$ cat src/rtl/ps2_pkg.sv
// Shared definitions for the PS/2 receive path: FSM states, frame length
// and the odd-parity rule applied to the data and parity bits.
package ps2_pkg;

    typedef enum logic [1:0] {
        IDLE,
        RECV,
        CHECK
    } state_t;

    localparam int FRAME_BITS = 11;

    // True when the eight data bits plus the parity bit hold an odd number of ones.
    function automatic logic odd_parity_ok(input logic [8:0] bits);
        return ^bits;
    endfunction

endpackage

$ cat src/rtl/ps2_rx_fifo_if.sv
// Consumer-side bus of the PS/2 receiver: FIFO head, pop strobe, fill level
// and the sticky error flags with their clear strobe.
interface ps2_rx_fifo_if #(
    parameter int DEPTH_LOG2 = 4
) ();

    logic                  rdy;
    logic [7:0]            data;
    logic                  done;
    logic [DEPTH_LOG2:0]   level;
    logic                  perr;
    logic                  ferr;
    logic                  ovf;
    logic                  err_clr;

    modport master (
        output rdy, data, level, perr, ferr, ovf,
        input  done, err_clr
    );

    modport slave (
        input  rdy, data, level, perr, ferr, ovf,
        output done, err_clr
    );

endinterface

$ cat src/rtl/ps2_rx_fifo_sync_filter.sv
// Two-flop synchroniser followed by a stability filter: the output only
// follows the synchronised input after it has differed for FILTER cycles.
module sync_filter #(
    parameter int FILTER = 4
) (
    input  logic clk,
    input  logic rst,
    input  logic din,
    output logic filt
);

    localparam int CNT_W = $clog2(FILTER + 1);

    logic             sync1;
    logic             sync2;
    logic [CNT_W-1:0] cnt;

    // NOTE: state registers use non-blocking assignments so every flop samples
    // the pre-edge value of its neighbours, which is what makes the
    // synchroniser chain a chain rather than a wire.
    always_ff @(posedge clk) begin
        if (rst) begin
            sync1 <= 1'b1;
            sync2 <= 1'b1;
            filt  <= 1'b1;
            cnt   <= '0;
        end else begin
            sync1 <= din;
            sync2 <= sync1;
            if (sync2 != filt) begin
                if (cnt == CNT_W'(FILTER - 1)) begin
                    filt <= sync2;
                    cnt  <= '0;
                end else begin
                    cnt <= cnt + CNT_W'(1);
                end
            end else begin
                cnt <= '0;
            end
        end
    end

endmodule

$ cat src/rtl/ps2_rx_fifo.sv
// PS/2 receive front end: filtered clock edge detect, 11-bit frame capture
// with start/parity/stop checks and timeout, and a byte FIFO with sticky flags.
module ps2_rx_fifo
    import ps2_pkg::*;
#(
    parameter int DEPTH_LOG2 = 4,
    parameter int FILTER     = 4,
    parameter int TIMEOUT    = 50000,
    parameter int PARITY_EN  = 1
) (
    input  logic          clk,
    input  logic          rst,
    input  logic          PS2C,
    input  logic          PS2D,
    output logic          shift,
    ps2_rx_fifo_if.master bus
);

    localparam int DEPTH = 1 << DEPTH_LOG2;
    localparam int LW    = DEPTH_LOG2 + 1;
    localparam int TW    = $clog2(TIMEOUT + 1);

    logic fc;
    logic fc_d;
    logic dsync;

    sync_filter #(.FILTER(FILTER)) u_clk_filter (
        .clk  (clk),
        .rst  (rst),
        .din  (PS2C),
        .filt (fc)
    );

    // A one-cycle filter is a pass-through after the synchroniser.
    sync_filter #(.FILTER(1)) u_dat_sync (
        .clk  (clk),
        .rst  (rst),
        .din  (PS2D),
        .filt (dsync)
    );

    always_ff @(posedge clk) begin
        if (rst) fc_d <= 1'b1;
        else     fc_d <= fc;
    end

    assign shift = fc_d & ~fc;

    // Frame receiver
    state_t          state_q, state_d;
    logic [3:0]      bitcnt_q;
    logic [10:0]     frame_q;
    logic [TW-1:0]   tcnt_q;
    logic            timeout;

    // NOTE: every signal written here gets a default first, so no path can
    // leave it unassigned and infer a latch.
    always_comb begin
        state_d = state_q;
        timeout = 1'b0;
        case (state_q)
            IDLE: begin
                if (shift && !dsync) state_d = RECV;
            end
            RECV: begin
                if (shift) begin
                    if (bitcnt_q == 4'(FRAME_BITS - 1)) state_d = CHECK;
                end else if (tcnt_q == TW'(TIMEOUT)) begin
                    timeout = 1'b1;
                    state_d = IDLE;
                end
            end
            CHECK:   state_d = IDLE;
            default: state_d = IDLE;
        endcase
    end

    always_ff @(posedge clk) begin
        if (rst) begin
            state_q  <= IDLE;
            bitcnt_q <= '0;
            frame_q  <= '0;
            tcnt_q   <= '0;
        end else begin
            state_q <= state_d;
            if (shift) frame_q <= {dsync, frame_q[10:1]};
            // Parked at 1 while idle so the start bit is already counted on entry.
            if (state_q == IDLE) bitcnt_q <= 4'd1;
            else if (shift)      bitcnt_q <= bitcnt_q + 4'd1;
            if (state_q != RECV || shift) tcnt_q <= '0;
            else                          tcnt_q <= tcnt_q + TW'(1);
        end
    end

    // Frame decision and FIFO control
    logic [7:0]            mem [DEPTH];
    logic [DEPTH_LOG2-1:0] wptr_q, rptr_q;
    logic [LW-1:0]         level_q;
    logic                  perr_q, ferr_q, ovf_q;
    logic                  in_check, frame_ok, par_ok, good;
    logic                  rdy, full, pop, push;
    logic                  set_perr, set_ferr, set_ovf;

    assign in_check = (state_q == CHECK);
    assign frame_ok = ~frame_q[0] & frame_q[10];
    assign par_ok   = (PARITY_EN == 0) || odd_parity_ok(frame_q[9:1]);
    assign good     = frame_ok & par_ok;

    assign rdy  = (level_q != '0);
    assign full = (level_q == LW'(DEPTH));
    assign pop  = bus.done & rdy;
    // A pop in the same cycle frees the slot, so a full FIFO still accepts.
    assign push = in_check & good & (~full | pop);

    assign set_ovf  = in_check & good & full & ~pop;
    assign set_ferr = (in_check & ~frame_ok) | timeout;
    assign set_perr = in_check & ~par_ok;

    // NOTE: the byte storage has no reset; entries are only ever read below
    // level_q, which is reset, so stale contents are never visible.
    always_ff @(posedge clk) begin
        if (push) mem[wptr_q] <= frame_q[8:1];
    end

    always_ff @(posedge clk) begin
        if (rst) begin
            wptr_q  <= '0;
            rptr_q  <= '0;
            level_q <= '0;
        end else begin
            if (push) wptr_q <= wptr_q + 1'b1;
            if (pop)  rptr_q <= rptr_q + 1'b1;
            if (push && !pop)      level_q <= level_q + LW'(1);
            else if (!push && pop) level_q <= level_q - LW'(1);
        end
    end

    // Sticky flags: a new error outranks a clear in the same cycle.
    always_ff @(posedge clk) begin
        if (rst) begin
            perr_q <= 1'b0;
            ferr_q <= 1'b0;
            ovf_q  <= 1'b0;
        end else begin
            if (set_perr)         perr_q <= 1'b1;
            else if (bus.err_clr) perr_q <= 1'b0;
            if (set_ferr)         ferr_q <= 1'b1;
            else if (bus.err_clr) ferr_q <= 1'b0;
            if (set_ovf)          ovf_q  <= 1'b1;
            else if (bus.err_clr) ovf_q  <= 1'b0;
        end
    end

    assign bus.rdy   = rdy;
    assign bus.data  = mem[rptr_q];
    assign bus.level = level_q;
    assign bus.perr  = perr_q;
    assign bus.ferr  = ferr_q;
    assign bus.ovf   = ovf_q;

endmodule
$ cat src/flat_wrapper.sv
// flat-port wrapper written by rule: the top's interface ports become plain ports
module ps2_rx_fifo_flat import ps2_pkg::*;
#(
    parameter int DEPTH_LOG2 = 4,
    parameter int FILTER     = 4,
    parameter int TIMEOUT    = 50000,
    parameter int PARITY_EN  = 1
)
  (clk, rst, PS2C, PS2D, shift, bus_rdy, bus_data, bus_level, bus_perr, bus_ferr, bus_ovf, bus_done, bus_err_clr);
  ps2_rx_fifo_if #(.DEPTH_LOG2(DEPTH_LOG2)) bus_i ();
  input  logic clk;
  input  logic rst;
  input  logic PS2C;
  input  logic PS2D;
  output logic shift;
  output wire logic [$bits(bus_i.rdy)-1:0] bus_rdy;
  output wire logic [$bits(bus_i.data)-1:0] bus_data;
  output wire logic [$bits(bus_i.level)-1:0] bus_level;
  output wire logic [$bits(bus_i.perr)-1:0] bus_perr;
  output wire logic [$bits(bus_i.ferr)-1:0] bus_ferr;
  output wire logic [$bits(bus_i.ovf)-1:0] bus_ovf;
  input wire logic [$bits(bus_i.done)-1:0] bus_done;
  input wire logic [$bits(bus_i.err_clr)-1:0] bus_err_clr;
  assign bus_rdy = bus_i.rdy;
  assign bus_data = bus_i.data;
  assign bus_level = bus_i.level;
  assign bus_perr = bus_i.perr;
  assign bus_ferr = bus_i.ferr;
  assign bus_ovf = bus_i.ovf;
  assign bus_i.done = bus_done;
  assign bus_i.err_clr = bus_err_clr;
  ps2_rx_fifo #(.DEPTH_LOG2(DEPTH_LOG2), .FILTER(FILTER), .TIMEOUT(TIMEOUT), .PARITY_EN(PARITY_EN)) u_core (.clk(clk), .rst(rst), .PS2C(PS2C), .PS2D(PS2D), .shift(shift), .bus(bus_i));
endmodule
$ cat config.mk
export PLATFORM = asap7
export DESIGN_NAME = ps2_rx_fifo_flat
export DESIGN_NICKNAME = d
export VERILOG_FILES = /design/src/rtl/ps2_pkg.sv /design/src/rtl/ps2_rx_fifo_if.sv /design/src/rtl/ps2_rx_fifo_sync_filter.sv /design/src/rtl/ps2_rx_fifo.sv /design/src/flat_wrapper.sv
export SDC_FILE = /design/constraint.sdc
export NUM_CORES = 1
export LEC_CHECK = 0
export BUFFER_PORTS_ARGS = -buffer_cell BUFx2_ASAP7_75t_R
export CORE_UTILIZATION = 40
export CORNER = TC
export DETAILED_ROUTE_END_ITERATION = 6
export GPL_TIMING_DRIVEN = 0
export HOLD_SLACK_MARGIN = 8.0
export SYNTH_ARGS = -nofsm -noshare
export SYNTH_HDL_FRONTEND = slang
export SYNTH_SLANG_ARGS = --single-unit
$ cat constraint.sdc
# times in ps, capacitances in fF
create_clock -name clk -period 1140 [get_ports clk]
set_input_delay 57 -clock clk [delete_from_list [all_inputs] [get_ports clk]]
set_output_delay 57 -clock clk [all_outputs]
set_load 0.5 [all_outputs]
==> flow_metrics.py, run 1 <==
metrics = {
    "worst_setup_path": {
        "path_class": "flip-flop to flip-flop",
        "cpPeakStageDelay_ps": 68,
        "end_kind": "flip-flop",
        "rr_worst_depth": 12,
        "crit_arrival_ps": 540,
        "r2r_end": "u_core.bus.level[3]$_SDFFE_PP0P_",
        "cp.depth": 12,
        "path_buf_inv": 3,
        "crit_chain": "XNOR2x2, XNOR2x1, XNOR2x2, XOR2x2, OR3x1, BUFx3, INVx2, FAx1, FAx1, INVx1, OR4x1, AND5x1",
        "worstPathMaxFanout": 10,
        "required_ps": 1213,
        "slowest_stage": "DFFHQNx1",
        "start_kind": "flip-flop",
        "rrSetupSlack_ps": 673,
        "crit_family": "XOR/XNOR gates",
        "worstReg2RegStart": "u_core.frame_q[6]$_SDFFE_PP0P_",
    },
    "synth": {
        "yosys-top-cells-count": "NAND2x1 (202), DFFHQNx1 (192), OA21x2 (130)",
        "yosysMostFrequentCell": "NAND2x1",
        "ys.flop_type": "DFFHQNx1",
        "synth.area.top_cells": "DFFHQNx1 (43%), NAND2x1 (14%), OA21x2 (10%)",
        "synth_cells": 1024,
        "ys_types": 30,
        "syn_avg_cell_area_um2": 0.128,
        "synth_top_cell_area_share": 0.429,
        "yosys_register_bits": 192,
        "yosys.area.top_type": "DFFHQNx1",
        "synth_area_um2": 131,
        "yosysSeqAreaShare": 0.429,
        "synth.net_count": 1032,
        "async_flop_share": 0,
        "ys.warnings.count": 1,
    },
    "final_layout": {
        "final_util": 0.444,
        "fill_cells": 1597,
        "n_antenna_cell": 0,
        "drive_gt1_frac": 0.371,
        "layout.cells.non_filler": 1217,
        "fin_nets": 1082,
        "fin_area_um2": 143,
        "area_growth_pct": 9.16,
    },
    "status": {
        "status": "complete, no violations",
    },
    "detailed_routing": {
        "drt_pass1_iterations": 4,
        "avgRoutedWirePerCell_um": 2.20,
        "num_vias": 8592,
        "drt-initial-drc-count": 208,
        "route.detailed.drc": 0,
        "wl_mm": 2.67,
        "via_per_inst": 7.06,
        "ant_nets": 0,
    },
    "clock_network": {
        "clk_path_buf_depth": 2,
        "clk_pin_slew_ps": 19,
        "clkSinkCount": 192,
        "cts_tree": "done",
        "cts-buffers-inserted": 17,
        "clock_latency_ps": 90,
        "ctsHtreeMaxLevel": 4,
        "cts_resized": 0,
        "clk_root_buffer_cell": "BUFx4",
    },
    "power_and_ir_drop": {
        "leakage_nw": 151,
        "pwr-share-comb": 0.212,
        "p_int_mw": 0.357,
        "vdd_drop_max_mv": 1.23,
        "p_total_mw": 0.491,
        "powerDensity_nw_per_um2": 3440,
        "p_seq_frac": 0.429,
        "swShare": 0.272,
        "p_switching_mw": 0.133,
        "clkPwrFrac": 0.359,
    },
    "timing": {
        "finalWorstSetupSlack_ps": 673,
        "tightestPinTransition_ps": 70.7,
        "finalMaxSlewViolations": 0,
        "finalHoldViolCount": 0,
        "rsz0062_at_grt": "false",
        "slew_headroom": 0.779,
        "setup_violations": 0,
        "setup_tns_ps": 0,
        "timing.final.crit_share": 0.410,
        "fmax_mhz": 2140,
        "clock_skew_ps": 8.30,
        "period_needed_ps": 467,
        "whs_ps": 20.7,
    },
    "die": {
        "dieArea_um2": 403,
        "fp.coreArea_um2": 321,
        "die_w_um": 20.1,
        "fp-row-count": 66,
        "num_io_pins": 24,
        "start_util": 0.406,
        "die_h_um": 20.1,
    },
    "hold_path": {
        "hp-start": "bus_done",
        "holdCritPathClass": "input port to flip-flop",
        "hold_depth": 4,
        "whs_endpoint": "u_core.rptr_q[0]$_SDFFE_PP0P_",
    },
    "global_routing": {
        "grt_max_degree": 17,
        "grt_pass1_vias": 7654,
        "gr-usage-all-layers": 0.0811,
        "grt_pass1_wl_mm": 4.10,
        "grt_overflow": 0,
    },
    "placed_design": {
        "dp_cells": 1178,
        "dp_hpwl_mm": 1.91,
        "io_buffers": 22,
        "placed_area_um2": 136,
        "gp_congestion": 0.576,
        "preCtsSetupSlack_ps": 678,
    },
    "flow_run": {
        "cap_viol_max_count": 0,
    },
}
==> tightest hold or removal path: cells and delay by family <==
family                 cells  cell delay [ps]
and+or+nand+nor            3               49
buffers and inverters      1               18
==> placed cells by master, fill, tap and decap left out, drive strengths merged <==
| cell | netlist | final |
|---|---|---|
| TIELO | 1 | 1 |
| BUF | 75 | 132 |
| OAI22 | 1 | 1 |
| XOR2 | 10 | 10 |
| OA221 | 1 | 1 |
| AND5 | 2 | 2 |
| AND2 | 22 | 22 |
| OR2 | 24 | 24 |
| OA21 | 130 | 130 |
| OR5 | 8 | 8 |
| AO22 | 1 | 1 |
| AND4 | 16 | 16 |
| NOR2 | 9 | 9 |
| OR3 | 43 | 43 |
| OA22 | 1 | 1 |
| XNOR2 | 9 | 9 |
| OA211 | 69 | 69 |
| NAND2 | 202 | 202 |
| AND3 | 31 | 31 |
| DFFHQN | 192 | 192 |
| INV | 100 | 104 |
| OAI21 | 15 | 15 |
| AO21 | 45 | 45 |
| AOI21 | 10 | 10 |
| OR4 | 5 | 5 |
| FA | 2 | 2 |
==> cell families (layout without fill, tap and decap cells) <==
| family | after synthesis | count (layout) | share of synthesized area |
|---|---|---|---|
| AND/OR/NAND/NOR | 362 | 362 | 0.247 |
| other | 1 | 1 | 0.000335 |
| AO/OA/AOI/OAI | 273 | 273 | 0.221 |
| buffers and inverters | 175 | 236 | 0.0763 |
| XOR/XNOR | 19 | 19 | 0.0234 |
| adder cells (fa/ha/maj) | 2 | 2 | 0.00313 |
| flip-flops | 192 | 192 | 0.429 |
==> power by group through the flow <==
stage          combinational (mW)  clock, mW  sequential [mW]
5_1_grt                     0.109      0.183            0.210
3_3_place_gp                0.103          0            0.218
4_1_cts                     0.104      0.178            0.211
3_5_place_dp                0.103          0            0.218
2_1_floorplan              0.0824          0            0.217
6_report                    0.104      0.176            0.210
==> what timing repair did <==
item,4_1_cts,5_1_grt
setup buffers,0,0
hold buffers,7,2
hold endpoints to repair,7,2
endpoints found under the setup margin,0,0
==> layout make-up <==
class	instances	area, um2	share of cell area
Inverter	100	4.39	0.0308
Clock inverter	4	0.350	0.00245
Timing Repair Buffer	31	2.26	0.0158
Tap cell	132	3.85	0.0270
Multi-Input combinational cell	656	64.6	0.453
Clock buffer	26	5.51	0.0387
Sequential cell	192	56.0	0.393
Tie cell	1	0.0437	0.000307
Buffer	75	5.58	0.0392
==> worst max path at each step <==
stage	from	endpoint	slack [ps]
6_report	u_core.frame_q[6]$_SDFFE_PP0P_	u_core.bus.level[3]$_SDFFE_PP0P_	673
5_1_grt	u_core.frame_q[6]$_SDFFE_PP0P_	u_core.bus.level[3]$_SDFFE_PP0P_	659
4_1_cts	u_core.frame_q[7]$_SDFFE_PP0P_	u_core.bus.level[3]$_SDFFE_PP0P_	677
3_5_place_dp	u_core.frame_q[7]$_SDFFE_PP0P_	u_core.bus.level[3]$_SDFFE_PP0P_	678
3_3_place_gp	u_core.frame_q[7]$_SDFFE_PP0P_	u_core.bus.level[3]$_SDFFE_PP0P_	681
2_1_floorplan	u_core.frame_q[8]$_SDFFE_PP0P_	u_core.bus.level[3]$_SDFFE_PP0P_	705
==> routing by layer <==
metal	track usage	vias up	wire, um
M2	0.200	4753	1200
M6	0	0	0
M1	-	3491	-
M3	0.159	325	1280
M7	0	-	0
M5	0.0129	2	23
M4	0.0221	21	172
==> sequential cells by signal (all words and copies together), names as in the netlist, named ones only <==
name and cells:
u_core.bus.perr 1, u_core.bitcnt_q 4, u_core.wptr_q 4, u_core.u_clk_filter.filt 1
u_core.fc_d 1, u_core.u_clk_filter.sync2 1, u_core.u_dat_sync.filt 1, u_core.u_dat_sync.sync1 1
u_core.state_q 2, u_core.mem 128, u_core.u_dat_sync.sync2 1, u_core.u_clk_filter.sync1 1
u_core.u_clk_filter.cnt 3, u_core.bus.ferr 1, u_core.bus.level 5, u_core.tcnt_q 16
u_core.rptr_q 4, u_core.frame_q 11, u_core.u_dat_sync.cnt 1, u_core.bus.ovf 1
Power figures use the tool's default switching activity.
==> run 2: changes to the inputs <==
- ABC_AREA: not set -> 1
- clock period: 1140 -> 475 ps (I/O delays scaled with it)
==> run 2 against run 1 <==
Net effect:
- non-clock buffer count is 23 higher
- die area is 8.0% higher
- clock power is 130% higher
- synthesized area is 8.9% higher
==> flow_metrics.py, run 2 <==
metrics = {
    "die": {
        "fp-row-count": 69,
        "die_w_um": 20.9,
        "dieArea_um2": 435,
        "die_h_um": 20.9,
        "num_io_pins": 24,
        "start_util": 0.406,
        "fp.coreArea_um2": 350,
    },
    "power_and_ir_drop": {
        "vdd_drop_max_mv": 3.08,
        "p_switching_mw": 0.371,
        "swShare": 0.297,
        "p_seq_frac": 0.406,
        "p_total_mw": 1.25,
        "pwr-share-comb": 0.273,
        "leakage_nw": 156,
        "powerDensity_nw_per_um2": 8050,
        "clkPwrFrac": 0.321,
        "p_int_mw": 0.879,
    },
    "synth": {
        "synth_area_um2": 142,
        "ys.flop_type": "DFFHQNx1",
        "yosys_register_bits": 192,
        "async_flop_share": 0,
        "yosys-top-cells-count": "OAI21x1 (249), DFFHQNx1 (192), INVx1 (179)",
        "yosysMostFrequentCell": "OAI21x1",
        "yosysSeqAreaShare": 0.394,
        "syn_avg_cell_area_um2": 0.127,
        "synth.area.top_cells": "DFFHQNx1 (39%), OAI21x1 (20%), OA21x2 (7.3%)",
        "synth_top_cell_area_share": 0.394,
        "ys_types": 35,
        "ys.warnings.count": 1,
        "synth.net_count": 1127,
        "synth_cells": 1119,
        "yosys.area.top_type": "DFFHQNx1",
    },
    "worst_setup_path": {
        "worstReg2RegStart": "u_core.frame_q[2]$_SDFFE_PP0P_",
        "rr_worst_depth": 14,
        "end_kind": "flip-flop",
        "path_class": "flip-flop to flip-flop",
        "r2r_end": "u_core.bus.level[3]$_SDFFE_PP0P_",
        "start_kind": "flip-flop",
        "required_ps": 550,
        "crit_arrival_ps": 511,
        "rrSetupSlack_ps": 38,
        "worstPathMaxFanout": 10,
    },
    "detailed_routing": {
        "via_per_inst": 7.23,
        "drt-initial-drc-count": 210,
        "wl_mm": 3.13,
        "route.detailed.drc": 0,
        "drt_pass1_iterations": 4,
        "ant_nets": 0,
        "avgRoutedWirePerCell_um": 2.35,
        "num_vias": 9631,
    },
    "placed_design": {
        "dp_cells": 1280,
        "preCtsSetupSlack_ps": 20.5,
        "gp_congestion": 0.641,
        "dp_hpwl_mm": 2.23,
        "io_buffers": 23,
    },
    "final_layout": {
        "drive_gt1_frac": 0.260,
        "fin_nets": 1190,
        "reg_top3": "u_core.mem: 128 flops, u_core.tcnt_q: 16 flops, u_core.frame_q: 11 flops",
        "area_growth_pct": 9.11,
        "final_common_cell": "OAI21x1",
        "final_cell_mix": "OAI21x1 (249), DFFHQNx1 (192), INVx1 (179), OA21x2 (102), BUFx2 (94)",
        "largest_register_ffs": 128,
        "largest-register": "u_core.mem",
        "n_antenna_cell": 0,
        "layout.cells.non_filler": 1332,
    },
    "clock_network": {
        "cts_tree": "done",
        "ctsHtreeMaxLevel": 4,
        "clk_pin_slew_ps": 21,
        "clkSinkCount": 192,
        "clk_root_buffer_cell": "BUFx4",
        "cts-buffers-inserted": 17,
        "clk_path_buf_depth": 2,
        "clock_latency_ps": 92,
    },
    "timing": {
        "clock_skew_ps": 9.40,
        "setup_violations": 0,
        "tightestPinTransition_ps": 103,
        "setup_tns_ps": 0,
        "finalMaxSlewViolations": 0,
        "rsz0062_at_grt": "false",
        "slew_headroom": 0.677,
        "period_needed_ps": 437,
        "finalHoldViolCount": 0,
        "fmax_mhz": 2290,
        "finalWorstSetupSlack_ps": 38.1,
        "timing.final.crit_share": 0.920,
    },
    "hold_path": {
        "hp-start": "PS2C",
        "holdCritPathClass": "input port to flip-flop",
        "whs_endpoint": "u_core.u_clk_filter.sync1$_SDFF_PP1_",
        "hold_depth": 6,
    },
    "status": {
        "status": "complete, no violations",
    },
    "global_routing": {
        "grt_pass1_wl_mm": 4.73,
        "grt_pass1_vias": 8554,
        "gr-usage-all-layers": 0.0888,
        "grt_overflow": 0,
        "grt_max_degree": 17,
    },
    "flow_run": {
        "cap_viol_max_count": 0,
    },
}
-- run 2: changes by cell type after synthesis, moves of 25 or more --
cell,change
NOR2x1,+25
OAI21x1,+234
OA21x2,-28
INVx1,+80
OA211x2,-68
NAND2x1,-164
-- run 2: kinds of logic after synthesis --
family / count (synthesis) / synth area share
compound gates: 452 / 0.348
xor+xnor: 10 / 0.0119
fa+ha+maj: 2 / 0.00287
flops: 192 / 0.394
simple gates: 195 / 0.131
buf+inv: 267 / 0.113
other cells: 1 / 0.000307
-- run 2: layer usage --
| layer | track usage | part of all wire | up-vias | routed length [um] |
|---|---|---|---|---|
| M5 | 0.0171 | 0.015 | 2 | 48 |
| M6 | 0 | 0 | 2 | 0 |
| M1 | - | - | 3775 | - |
| M2 | 0.221 | 0.44 | 5415 | 1360 |
| M3 | 0.174 | 0.48 | 396 | 1510 |
| M7 | 0 | 0 | - | 0 |
| M4 | 0.0215 | 0.068 | 41 | 212 |
-- run 2: worst max-delay path, cell delays in order, from the launching register on --
cell and delay (ps):
DFFHQNx1 60, BUFx4f 33, AND2x4 28, OAI21x1 18
AOI21x1 16, OAI21x1 19, AOI21x1 24, NAND2x2 23
NOR2x2 19, FAx1 45, FAx1 34, XOR2x2 44
NOR2x1 11, AO21x1 24, AOI21x1 12
-- run 2: power by group through the flow --
stage	Combinational, mW	Sequential (mW)	Clock (mW)
2_1_floorplan	0.265	0.524	0
3_3_place_gp	0.332	0.526	0
3_5_place_dp	0.332	0.526	0
4_1_cts	0.336	0.508	0.406
5_1_grt	0.355	0.507	0.420
6_report	0.341	0.507	0.401
-- run 2: how the worst max path moves through the flow --
stage / endpoint / from / cells past startpoint / slack, ps
2_1_floorplan: u_core.bus.level[3]$_SDFFE_PP0P_ / u_core.frame_q[1]$_SDFFE_PP0P_ / 14 / 47
3_3_place_gp: u_core.bus.level[3]$_SDFFE_PP0P_ / u_core.frame_q[1]$_SDFFE_PP0P_ / 14 / 23
3_5_place_dp: u_core.bus.level[3]$_SDFFE_PP0P_ / u_core.frame_q[1]$_SDFFE_PP0P_ / 14 / 21
4_1_cts: u_core.bus.level[3]$_SDFFE_PP0P_ / u_core.frame_q[1]$_SDFFE_PP0P_ / 14 / 18
5_1_grt: u_core.bus.level[3]$_SDFFE_PP0P_ / u_core.frame_q[2]$_SDFFE_PP0P_ / 14 / 21
6_report: u_core.bus.level[3]$_SDFFE_PP0P_ / u_core.frame_q[2]$_SDFFE_PP0P_ / 14 / 38
-- run 2: stage by stage --
stage	cell area [um2]	hold WS (ps)	util
floorplan	142	33.9	-
global placement	148	46.1	0.423
detailed placement	148	46.8	0.423
CTS	155	17.6	0.443
global route	155	18.2	0.443
finish	155	22.0	0.443
-- run 2: layout make-up --
type,instances,area [um2]
Inverter,182,8.09
Tap cell,138,4.02
Fill cell,1793,195
Multi-Input combinational cell,659,70.2
Buffer,85,7.93
Clock inverter,8,0.991
Tie cell,1,0.0437
Sequential cell,192,56.0
Clock buffer,23,4.71
Timing Repair Buffer,44,3.24
-- run 2: timing repair --
item,in CTS,in global routing
gates resized for setup,0,0
hold endpoints to repair,25,0
hold buffers,19,0
setup endpoints to repair,0,1
setup buffers,0,2
